[config.mk]
export PLATFORM = asap7
export DESIGN_NAME = apb4_reg_bridge
export DESIGN_NICKNAME = d
export VERILOG_FILES = /design/src/rtl/apb4_reg_bridge.sv
export SDC_FILE = /design/constraint.sdc
export NUM_CORES = 1
export LEC_CHECK = 0
export CORE_MARGIN = 2
export CORE_UTILIZATION = 60
export CORNER = BC
export DETAILED_ROUTE_END_ITERATION = 12
export DONT_BUFFER_PORTS = 1
export GPL_TIMING_DRIVEN = 0
export PLACE_DENSITY_LB_ADDON = 0.05
export SYNTH_ARGS = -nofsm -noshare
export SYNTH_HDL_FRONTEND = slang
export SYNTH_SLANG_ARGS = --single-unit
[constraint.sdc]
# times in ps, capacitances in fF
create_clock -name clk -period 430 [get_ports clk]
set_input_delay 21.5 -clock clk [delete_from_list [all_inputs] [get_ports clk]]
set_output_delay 21.5 -clock clk [all_outputs]
set_load 2 [all_outputs]
[src/rtl/apb4_reg_bridge.sv]
// APB4 slave front end that turns each APB access into one register-bus
// request, waits for the register map's reply and completes the APB transfer.
// All outputs come straight from flops; one transaction is in flight at most.
module apb4_reg_bridge #(
  parameter int DATA_WIDTH = 32,
  parameter int ADDR_WIDTH = 11
) (
  input  logic                    clk,
  input  logic                    rst,
  input  logic                    psel,
  input  logic                    penable,
  input  logic                    pwrite,
  input  logic [ADDR_WIDTH-1:0]   paddr,
  input  logic [DATA_WIDTH-1:0]   pwdata,
  input  logic [DATA_WIDTH/8-1:0] pstrb,
  input  logic [2:0]              pprot,
  output logic                    pready,
  output logic [DATA_WIDTH-1:0]   prdata,
  output logic                    pslverr,
  output logic                    bus_req,
  output logic                    bus_req_is_wr,
  output logic [ADDR_WIDTH-1:0]   bus_addr,
  output logic [DATA_WIDTH-1:0]   bus_wr_data,
  output logic [DATA_WIDTH-1:0]   bus_wr_biten,
  output logic                    bus_req_stall_wr,
  output logic                    bus_req_stall_rd,
  input  logic                    bus_ready,
  input  logic                    bus_err,
  input  logic [DATA_WIDTH-1:0]   bus_rd_data
);

  localparam int STRB_W = DATA_WIDTH / 8;
  localparam int LSB_W  = (STRB_W > 1) ? $clog2(STRB_W) : 1;

  typedef enum logic [1:0] {
    S_IDLE = 2'd0,
    S_REQ  = 2'd1,
    S_WAIT = 2'd2,
    S_RESP = 2'd3
  } state_t;

  // Expand byte strobes to a per-bit write enable mask.
  function automatic logic [DATA_WIDTH-1:0] expand_strb(input logic [STRB_W-1:0] s);
    logic [DATA_WIDTH-1:0] r;
    r = '0;
    for (int i = 0; i < STRB_W; i++) begin
      r[i*8 +: 8] = {8{s[i]}};
    end
    return r;
  endfunction

  state_t                  state_q, state_d;
  logic                    bus_req_q, bus_req_d;
  logic                    is_wr_q, is_wr_d;
  logic [ADDR_WIDTH-1:0]   addr_q, addr_d;
  logic [DATA_WIDTH-1:0]   wdata_q, wdata_d;
  logic [DATA_WIDTH-1:0]   biten_q, biten_d;
  logic                    stall_wr_q, stall_wr_d;
  logic                    stall_rd_q, stall_rd_d;
  logic                    pready_q, pready_d;
  logic                    pslverr_q, pslverr_d;
  logic [DATA_WIDTH-1:0]   prdata_q, prdata_d;

  logic access;
  logic misaligned;
  logic unused_pprot;

  assign access       = psel & penable;
  // Byte addresses must fall on a full data-word boundary.
  assign misaligned   = (STRB_W > 1) ? (paddr[LSB_W-1:0] != '0) : 1'b0;
  // Protection attributes carry no meaning for the register map.
  assign unused_pprot = ^pprot;

  // Next-state and next-output logic for the transfer sequencer.
  always_comb begin
    state_d    = state_q;
    bus_req_d  = 1'b0;
    is_wr_d    = is_wr_q;
    addr_d     = addr_q;
    wdata_d    = wdata_q;
    biten_d    = biten_q;
    stall_wr_d = stall_wr_q;
    stall_rd_d = stall_rd_q;
    pready_d   = 1'b0;
    pslverr_d  = 1'b0;
    prdata_d   = '0;

    case (state_q)
      S_IDLE: begin
        if (access) begin
          if (misaligned) begin
            // Rejected locally: the register map never sees this access.
            state_d   = S_RESP;
            pready_d  = 1'b1;
            pslverr_d = 1'b1;
          end else begin
            state_d   = S_REQ;
            bus_req_d = 1'b1;
            is_wr_d   = pwrite;
            addr_d    = paddr;
            wdata_d   = pwrite ? pwdata : '0;
            biten_d   = pwrite ? expand_strb(pstrb) : '0;
          end
        end
      end

      S_REQ, S_WAIT: begin
        if (bus_ready) begin
          // pready only if the master is still waiting on this transfer.
          state_d    = S_RESP;
          stall_wr_d = 1'b0;
          stall_rd_d = 1'b0;
          pready_d   = access;
          pslverr_d  = bus_err;
          prdata_d   = is_wr_q ? '0 : bus_rd_data;
        end else begin
          state_d    = S_WAIT;
          stall_wr_d = is_wr_q;
          stall_rd_d = !is_wr_q;
        end
      end

      S_RESP: begin
        state_d = S_IDLE;
        is_wr_d = 1'b0;
        addr_d  = '0;
        wdata_d = '0;
        biten_d = '0;
      end

      default: begin
        state_d = S_IDLE;
      end
    endcase
  end

  // Register state and every output; reset drops any in-flight access.
  always_ff @(posedge clk) begin
    if (rst) begin
      state_q    <= S_IDLE;
      bus_req_q  <= 1'b0;
      is_wr_q    <= 1'b0;
      addr_q     <= '0;
      wdata_q    <= '0;
      biten_q    <= '0;
      stall_wr_q <= 1'b0;
      stall_rd_q <= 1'b0;
      pready_q   <= 1'b0;
      pslverr_q  <= 1'b0;
      prdata_q   <= '0;
    end else begin
      state_q    <= state_d;
      bus_req_q  <= bus_req_d;
      is_wr_q    <= is_wr_d;
      addr_q     <= addr_d;
      wdata_q    <= wdata_d;
      biten_q    <= biten_d;
      stall_wr_q <= stall_wr_d;
      stall_rd_q <= stall_rd_d;
      pready_q   <= pready_d;
      pslverr_q  <= pslverr_d;
      prdata_q   <= prdata_d;
    end
  end

  assign pready           = pready_q;
  assign pslverr          = pslverr_q;
  assign prdata           = prdata_q;
  assign bus_req          = bus_req_q;
  assign bus_req_is_wr    = is_wr_q;
  assign bus_addr         = addr_q;
  assign bus_wr_data      = wdata_q;
  assign bus_wr_biten     = biten_q;
  assign bus_req_stall_wr = stall_wr_q;
  assign bus_req_stall_rd = stall_rd_q;

endmodule

After elaboration in Yosys (flattened, before gate mapping):

Cells that the tools add are included.

* equal/unequal tests: 5
* muxes and demuxes: 27
* bitwise gates (word level): 5
* reductions and logical operators: 8

Operators with widths (count)
* $mux 32: 6
* $pmux 32 s2: 2
* $mux 11: 2
* $pmux 11 s2: 1
* $mux 1: 10
* $pmux 1 s2: 3
* $pmux 2 s3: 1
* $eq 2x2->1 const B: 2
* $mux 2: 2
* $ne 2x2->1 const B: 2
* $not 1->1: 4
* $reduce_bool 2->1: 2
* $reduce_or 4->1: 1
* $reduce_and 3->1: 1
* $reduce_or 3->1: 1
* $eq 2x1->1 const B: 1
* $logic_not 2->1: 1
* $reduce_or 2->1: 1
* $and 1x1->1: 1
* $logic_not 1->1: 1

* flip-flop bits (word level): 115
* bits of input ports: 89
* output and inout bits: 113
* word-level logic and storage cells: 56

Depth between registers and ports, before layout:

Gate-level depths: netlist of the first run.

* word-level depth: 4
* depth in mapped cells: 5
* gate-level depth less buffers: 3

Least setup slack after synthesis of the first run:

No wires, ideal clock.

* kind: reg-to-reg
* from: register state_q[0]
* to: register prdata_q[10] (netlist: prdata[10])
* setup time: 15.0 ps
* arrival time: 150.9 ps
* path slack: 264.1 ps
* stages on the path, launching flop included: 5
* buffers on the path: 1
* cell sequence: DFFHQNx1 -> XOR2x2 -> AND4x2 -> BUFx6f -> AND2x2

* cells in the longest elaborated chain, start to end: 4

RTL lines
* start: declaration: line 52 `state_t state_q, state_d;`
* start signal: assignment: line 152 `state_q <= state_d;`
* $eq 2x1->1 / $eq 2x2->1 (equally long branches): line 88 `case (state_q)`
* $reduce_or 2->1 (*): line 88
* $not 1->1 (no line) (*)
* $reduce_or 4->1 (no line) (*)
* end signal: assignment: line 162 `prdata_q <= prdata_d;`
* end: declaration: line 62 `logic [DATA_WIDTH-1:0] prdata_q, prdata_d;`

Every way passes the cells marked *; elsewhere a longest branch is shown, timed or not.
A chain may end at the register's enable or synchronous reset.

Final worst setup path of the first run:

* from: register state_q[0]
* to: register prdata_q[1] (netlist: prdata[1])

The elaborated chain is that of the path after synthesis.

==> flow_summary.json, run 1 <==
{
  "clkPwrFrac_pct": 29.3,
  "synth-compound-area-share_pct": 20.2,
  "worstPathArrival_ps": 233,
  "syn_inst": 429,
  "pwr-share-comb_pct": 16.8,
  "die_x_um": 13.5,
  "clk_path_buf_depth": 2,
  "drv_cap": 0,
  "grt_pass1_wl_um": 2110,
  "syn_area_per_cell_um2": 0.126,
  "dr_total_vias": 4678,
  "dp_hpwl_um": 1070,
  "root_buffer": "BUFx2",
  "status": "completed",
  "final-max-slew-violation-count": 0,
  "grt_pass1_vias": 3869,
  "coreArea_um2": 86.3,
  "ctsResizeCount": 0,
  "critPathKind": "flop to flop",
  "numCtsBuffers": 9,
  "synth_top_area_cell": "DFFHQNx1",
  "nFillCells": 331,
  "initial_core_util_pct": 62.6,
  "antenna_cells": 0,
  "cts_setup_buffers": 0,
  "path_clk_slew_ps": 34,
  "synth_comb_area_leader": "compound AO/OA/AOI/OAI gates",
  "required_ps": 470,
  "rsz0062_at_grt": "no",
  "synth_cell_type_count": 17,
  "overflow": 0,
  "crit_path_end_kind": "flop",
  "synthAdderAreaFrac_pct": 0,
  "place.gp.congestion": 0.565,
  "worst-path-max-fanout": 10,
  "insertion_delay_ps": 49,
  "p_switching_uw": 173,
  "num_rows": 34,
  "r2r_cells": 5,
  "cts.sinks": 87,
  "grt_max_degree": 16,
  "max-vdd-ir-drop_v": 0.00338,
  "p_int_uw": 424,
  "hold_viol": 0,
  "synth_xor_area_share_pct": 0.297,
  "synth-simple-area-share_pct": 16.4,
  "ys.warnings.count": 1,
  "worst_hold_path.num_cells": 3,
  "routedWlPerCell_um": 2.32,
  "final_nets": 727,
  "start_kind": "flop",
  "ys_seq_area_share_pct": 47.0,
  "p_per_area_nw_per_um2": 8300,
  "finalSetupViolCount": 0,
  "syn-cell-area_um2": 54.0,
  "area_growth_pct": 33.2,
  "drtIter0Drc": 96,
  "portBuffers": 0,
  "worst_slew_margin_rel_pct": 85.1,
  "hold_buffers": 104,
  "wirelength_um": 1650,
  "fp.dieArea_um2": 182,
  "syn-num-nets": 518,
  "cts_tree": "built",
  "ys_ff_latch": 87,
  "drc": 0,
  "p_leak_nw": 45.6,
  "power_uw": 597,
  "grt_use_total_pct": 9.06,
  "min_period_over_period_pct": 44.8,
  "finalCriticalPeriod_ps": 193,
  "p_sw_share_pct": 28.9,
  "drive_gt1_share_pct": 56.6,
  "skew_ps": 4.46,
  "tightest_slew_ps": 47.7,
  "fmax_mhz": 5190,
  "fin_setup_tns_ps": 0,
  "vias_per_cell": 6.58,
  "pwr-share-seq_pct": 53.9,
  "io_pins": 202,
  "placed_area_um2": 55.9,
  "drtAntennaViolNets": 0,
  "drt-pass1-iter-count": 4,
  "finalInstanceArea_um2": 71.9,
  "worstHoldPathType": "input port to flop",
  "dieHeight_um": 13.5,
  "synth_top_area_share_pct": 47.0,
  "h-tree-depth": 3,
  "yosys-top-cells-area": "DFFHQNx1 (47%), AOI21x1 (9.9%), OA21x2 (9.8%)"
}
==> cell type report <==
cell class | instances | area (um^2) | area share [%]
plain buffers | 60 | 4.91 | 6.84
inverters | 87 | 3.81 | 5.30
multi-input cells | 195 | 19.9 | 27.7
flip-flops and latches | 87 | 25.4 | 35.3
repair buffers | 198 | 14.4 | 20.1
well taps | 68 | 1.98 | 2.76
clock buffers | 11 | 1.01 | 1.40
clock inverters | 5 | 0.481 | 0.670
==> power by group through the flow <==
stage	Combinational, mW	Sequential (mW)	Clock, mW
after floorplan	0.0587	0.333	0
after global placement	0.0655	0.333	0
after detailed placement	0.0661	0.333	0
after CTS	0.0824	0.321	0.173
after global routing	0.104	0.322	0.183
final	0.100	0.322	0.175
==> registers in the layout, indices dropped and copies added (netlist names) <==
name / flops
bus_addr: 11
pready: 1
bus_wr_data: 32
bus_req_stall_wr: 1
state_q: 2
bus_req: 1
prdata: 32
bus_req_is_wr: 1
bus_wr_biten: 4
pslverr: 1
bus_req_stall_rd: 1
==> per-layer routing <==
metal | part of all wire, % | routed length, um | vias up | track usage, %
M1 | - | - | 1757 | -
M2 | 32 | 531 | 2399 | 18.2
M3 | 48 | 791 | 412 | 17.1
M4 | 13 | 210 | 110 | 5.24
M5 | 7.1 | 118 | 0 | 4.14
M6 | 0 | 0 | 0 | 0
M7 | 0 | 0 | - | 0
==> worst paths after layout <==
| path | from | endpoint | slack, ps |
|---|---|---|---|
| worst max register to register | state_q[0] | prdata[1] | 237 |
| worst max-delay path | state_q[0] | prdata[1] | 237 |
| worst min-delay path | bus_ready | prdata[31] | 4 |
| worst min register to register | bus_addr[1] | bus_addr[1] | 50 |
==> cell usage after synthesis <==
library cell  instances
BUFx2                47
DFFHQNx1             87
NAND2x1               2
BUFx5                 2
BUFx6f                5
NOR2x1                3
AOI21x1              46
BUFx3                 6
OA21x2               52
AND4x2                3
AND4x1               36
AND2x2               33
OA211x2               1
INVx1                87
AND3x1               17
AO21x1                1
XOR2x2                1
==> per-stage QoR <==
| step | worst slack, ps | cells | utilization, % | hold WS (ps) |
|---|---|---|---|---|
| finish | 237 | 711 | 83.3 | 3.60 |
| global route | 235 | 711 | 83.3 | 0.654 |
| CTS | 243 | 617 | 75.4 | -18.8 |
| detailed placement | 255 | 497 | 64.9 | 24.6 |
| global placement | 256 | 497 | 64.9 | 24.6 |
| floorplan | 264 | 429 | - | 24.4 |
==> critical path, stage by stage, from the launching register on <==
cell	delay, ps
DFFHQNx1	54
XOR2x2	41
AND4x2	38
BUFx6f	19
AND2x2	16
BUFx2	12
==> cell usage in the layout (no fill, tap or decap), types with 5 or more instances in the layout <==
| cell type | count |
|---|---|
| AND3x1 | 17 |
| BUFx6f | 5 |
| OA21x2 | 52 |
| AOI21x1 | 46 |
| BUFx3 | 6 |
| AND2x2 | 33 |
| BUFx2 | 254 |
| DFFHQNx1 | 87 |
| INVx1 | 87 |
| AND4x1 | 36 |
==> cell families after synthesis <==
| logic type | Yosys count |
|---|---|
| AOI/OAI and AO/OA | 100 |
| buffers and inverters | 147 |
| xor gates and xnor gates | 1 |
| and+or+nand+nor | 94 |
| DFF | 87 |
Power figures use the tool's default switching activity.
==> run 2, diff against run 1 <==
Settings changed: ABC_AREA set to 1, CORE_UTILIZATION 60 to 57.
Clock period 430 ps to 170 ps, I/O delays scaled along.
==> flow_summary.json, run 2 <==
{
  "ys_ff_latch": 87,
  "syn_area_per_cell_um2": 0.123,
  "drive_gt1_share_pct": 49.2,
  "r2r_slack_ps": -8,
  "failed_checks": "negative hold slack, negative setup slack",
  "drc": 0,
  "critPathBufInv": 3,
  "p_leak_nw": 57.8,
  "syn-num-nets": 605,
  "dr_total_vias": 5727,
  "crit_slowest_cell": "DFFHQNx2",
  "synth_top_area_cell": "DFFHQNx1",
  "worst-path-max-fanout": 7,
  "die_x_um": 14.6,
  "worstPathArrival_ps": 218,
  "ys.flop_type": "DFFHQNx1",
  "num_rows": 38,
  "clk_path_buf_depth": 2,
  "synth_commonest_cells": "INVx1 (129), DFFHQNx1 (87), AOI21x1 (45)",
  "crit_cells": 6,
  "rr_endpoint": "prdata[20]",
  "rsz0062_at_grt": "yes",
  "dp_hpwl_um": 1160,
  "synthAdderAreaFrac_pct": 0,
  "grt_max_degree": 16,
  "mostFrequentLayoutCells": "BUFx2 (321), INVx1 (129), DFFHQNx1 (85)",
  "skew_ps": 4.07,
  "ys.warnings.count": 1,
  "yosys-top-cells-area": "DFFHQNx1 (40%), NAND3x1 (9.3%), INVx1 (8.9%)",
  "drv_cap": 0,
  "final_nets": 916,
  "drt-pass1-iter-count": 4,
  "fmax_mhz": 5630,
  "drtAntennaViolNets": 0,
  "root_buffer": "BUFx2",
  "critPathKind": "flop to flop",
  "finalSetupViolCount": 73,
  "initial_core_util_pct": 59.1,
  "crit_path_frequent_cell": "BUFx6f",
  "synth_top_area_share_pct": 39.9,
  "wirelength_um": 2050,
  "min_period_over_period_pct": 105,
  "nFillCells": 375,
  "start_kind": "flop",
  "cts.sinks": 87,
  "required_ps": 210,
  "wl_m4_um": 267,
  "max-vdd-ir-drop_v": 0.0158,
  "wl_m2_um": 638,
  "critPathLaunch": "state_q[1]",
  "r2r_cells": 6,
  "portBuffers": 0,
  "worst_r2r_startpoint": "state_q[1]",
  "grt_use_total_pct": 8.69,
  "holdWs_ps": -10.2,
  "hold_viol": 17,
  "path_clk_slew_ps": 34,
  "setup_ws_ps": -7.65,
  "synth.most_common_cell": "INVx1",
  "synth_comb_area_leader": "simple AND/OR/NAND/NOR gates",
  "async_flop_share_pct": 0,
  "vias_per_cell": 6.31,
  "h-tree-depth": 3,
  "antenna_cells": 0,
  "dp_slack_ps": -16.5,
  "insertion_delay_ps": 49,
  "routedWlPerCell_um": 2.25,
  "synth-simple-area-share_pct": 24.2,
  "tightest_slew_ps": 91.9,
  "worst_slew_margin_rel_pct": 71.3,
  "synth_xor_area_share_pct": 0,
  "grt_pass1_vias": 4543,
  "crit_path_end_kind": "flop",
  "grt_pass1_wl_um": 2370,
  "final-max-slew-violation-count": 0,
  "worstHoldPathType": "input port to flop",
  "synth-compound-area-share_pct": 18.0,
  "overflow": 0,
  "layout_commonest_cell": "BUFx2",
  "syn-cell-area_um2": 63.5,
  "finalCriticalPeriod_ps": 178,
  "critical_path.endpoint": "prdata[20]",
  "finalInstanceArea_um2": 93.6,
  "numCtsBuffers": 9,
  "drtIter0Drc": 122,
  "ys_seq_area_share_pct": 39.9,
  "wl_m3_um": 997,
  "coreArea_um2": 107,
  "cts_tree": "built",
  "dieHeight_um": 14.6,
  "placed_area_um2": 66.6,
  "synth_cell_type_count": 22,
  "io_pins": 202,
  "status": "finished with violations",
  "place.gp.congestion": 0.531,
  "max_stage_delay_ps": 56,
  "crit_chain": "NAND2x2, BUFx6f, AND3x4, BUFx12f, BUFx6f, AND3x1",
  "critPathTopFamily": "simple AND/OR/NAND/NOR gates",
  "area_growth_pct": 47.3,
  "fp.dieArea_um2": 212,
  "syn_inst": 516,
  "p_per_area_nw_per_um2": 21000
}
-- run 2: cell types whose count changed after synthesis, moves of 17 or more --
cell,change
AND2x2,-33
NAND3x1,+37
OAI21x1,+44
AND3x1,+17
AND4x1,-36
INVx1,+42
OA21x2,-45
NOR2x1,+39
-- run 2: worst register-to-register path, delay by kind of cell, from the launching register on --
family | cells | stage delay [ps]
simple gates | 3 | 62
flops | 1 | 56
buf+inv | 3 | 50
-- run 2: worst min path at each step --
stage	startpoint	end	cells after the start
global placement	bus_rd_data[25]	prdata[25]	1
floorplan	bus_rd_data[0]	prdata[0]	1
CTS	bus_rd_data[23]	prdata[23]	2
global route	bus_rd_data[4]	prdata[4]	4
detailed placement	bus_rd_data[25]	prdata[25]	1
finish	bus_rd_data[5]	prdata[5]	4
-- run 2: cell type report --
cell class	count	area, um^2	area share [%]
Inverter	133	5.93	6.34
Tap cell	76	2.22	2.37
Multi-Input combinational cell	237	28.5	30.5
Sequential cell	87	25.4	27.1
Buffer	59	6.71	7.17
Timing Repair Buffer	300	23.1	24.7
Clock buffer	12	1.33	1.42
Clock inverter	4	0.408	0.436
-- run 2: where the power goes --
part	internal, mW	switching, mW	total, mW
sequential	0.813	0.0135	0.827
combinational	0.295	0.342	0.637
clock	0.199	0.299	0.498
total	1.31	0.655	1.96
-- run 2: repair_timing --
item / in CTS / in global routing
pin swaps: 14 / 13
setup endpoints to repair: 79 / 77
hold endpoints to repair: 85 / 80
resized for setup: 20 / 22
setup buffers: 13 / 4
hold buffers: 126 / 152
gates cloned: 2 / 4
-- run 2: cell families after synthesis --
kind of cell | Yosys count
buf+inv | 192
compound gates | 98
simple gates | 139
flops | 87
-- run 2: routing by layer --
layer  global-route usage [%]  share of wire (%)  up-vias
M7                          0                  0        -
M6                          0                  0        0
M5                       4.53                7.0        0
M4                       4.83                 13      128
M3                       17.0                 49      491
M2                       16.4                 31     2952
M1                          -                  -     2156
-- run 2: per-stage QoR --
stage / util, % / power [mW] / setup TNS (ps) / cells
floorplan: - / 1.20 / -33.8 / 516
global placement: 62.0 / 1.23 / -567 / 592
detailed placement: 62.0 / 1.24 / -650 / 592
CTS: 74.6 / 1.82 / -104 / 749
global route: 87.1 / 2.00 / -615 / 908
finish: 87.1 / 1.96 / -242 / 908
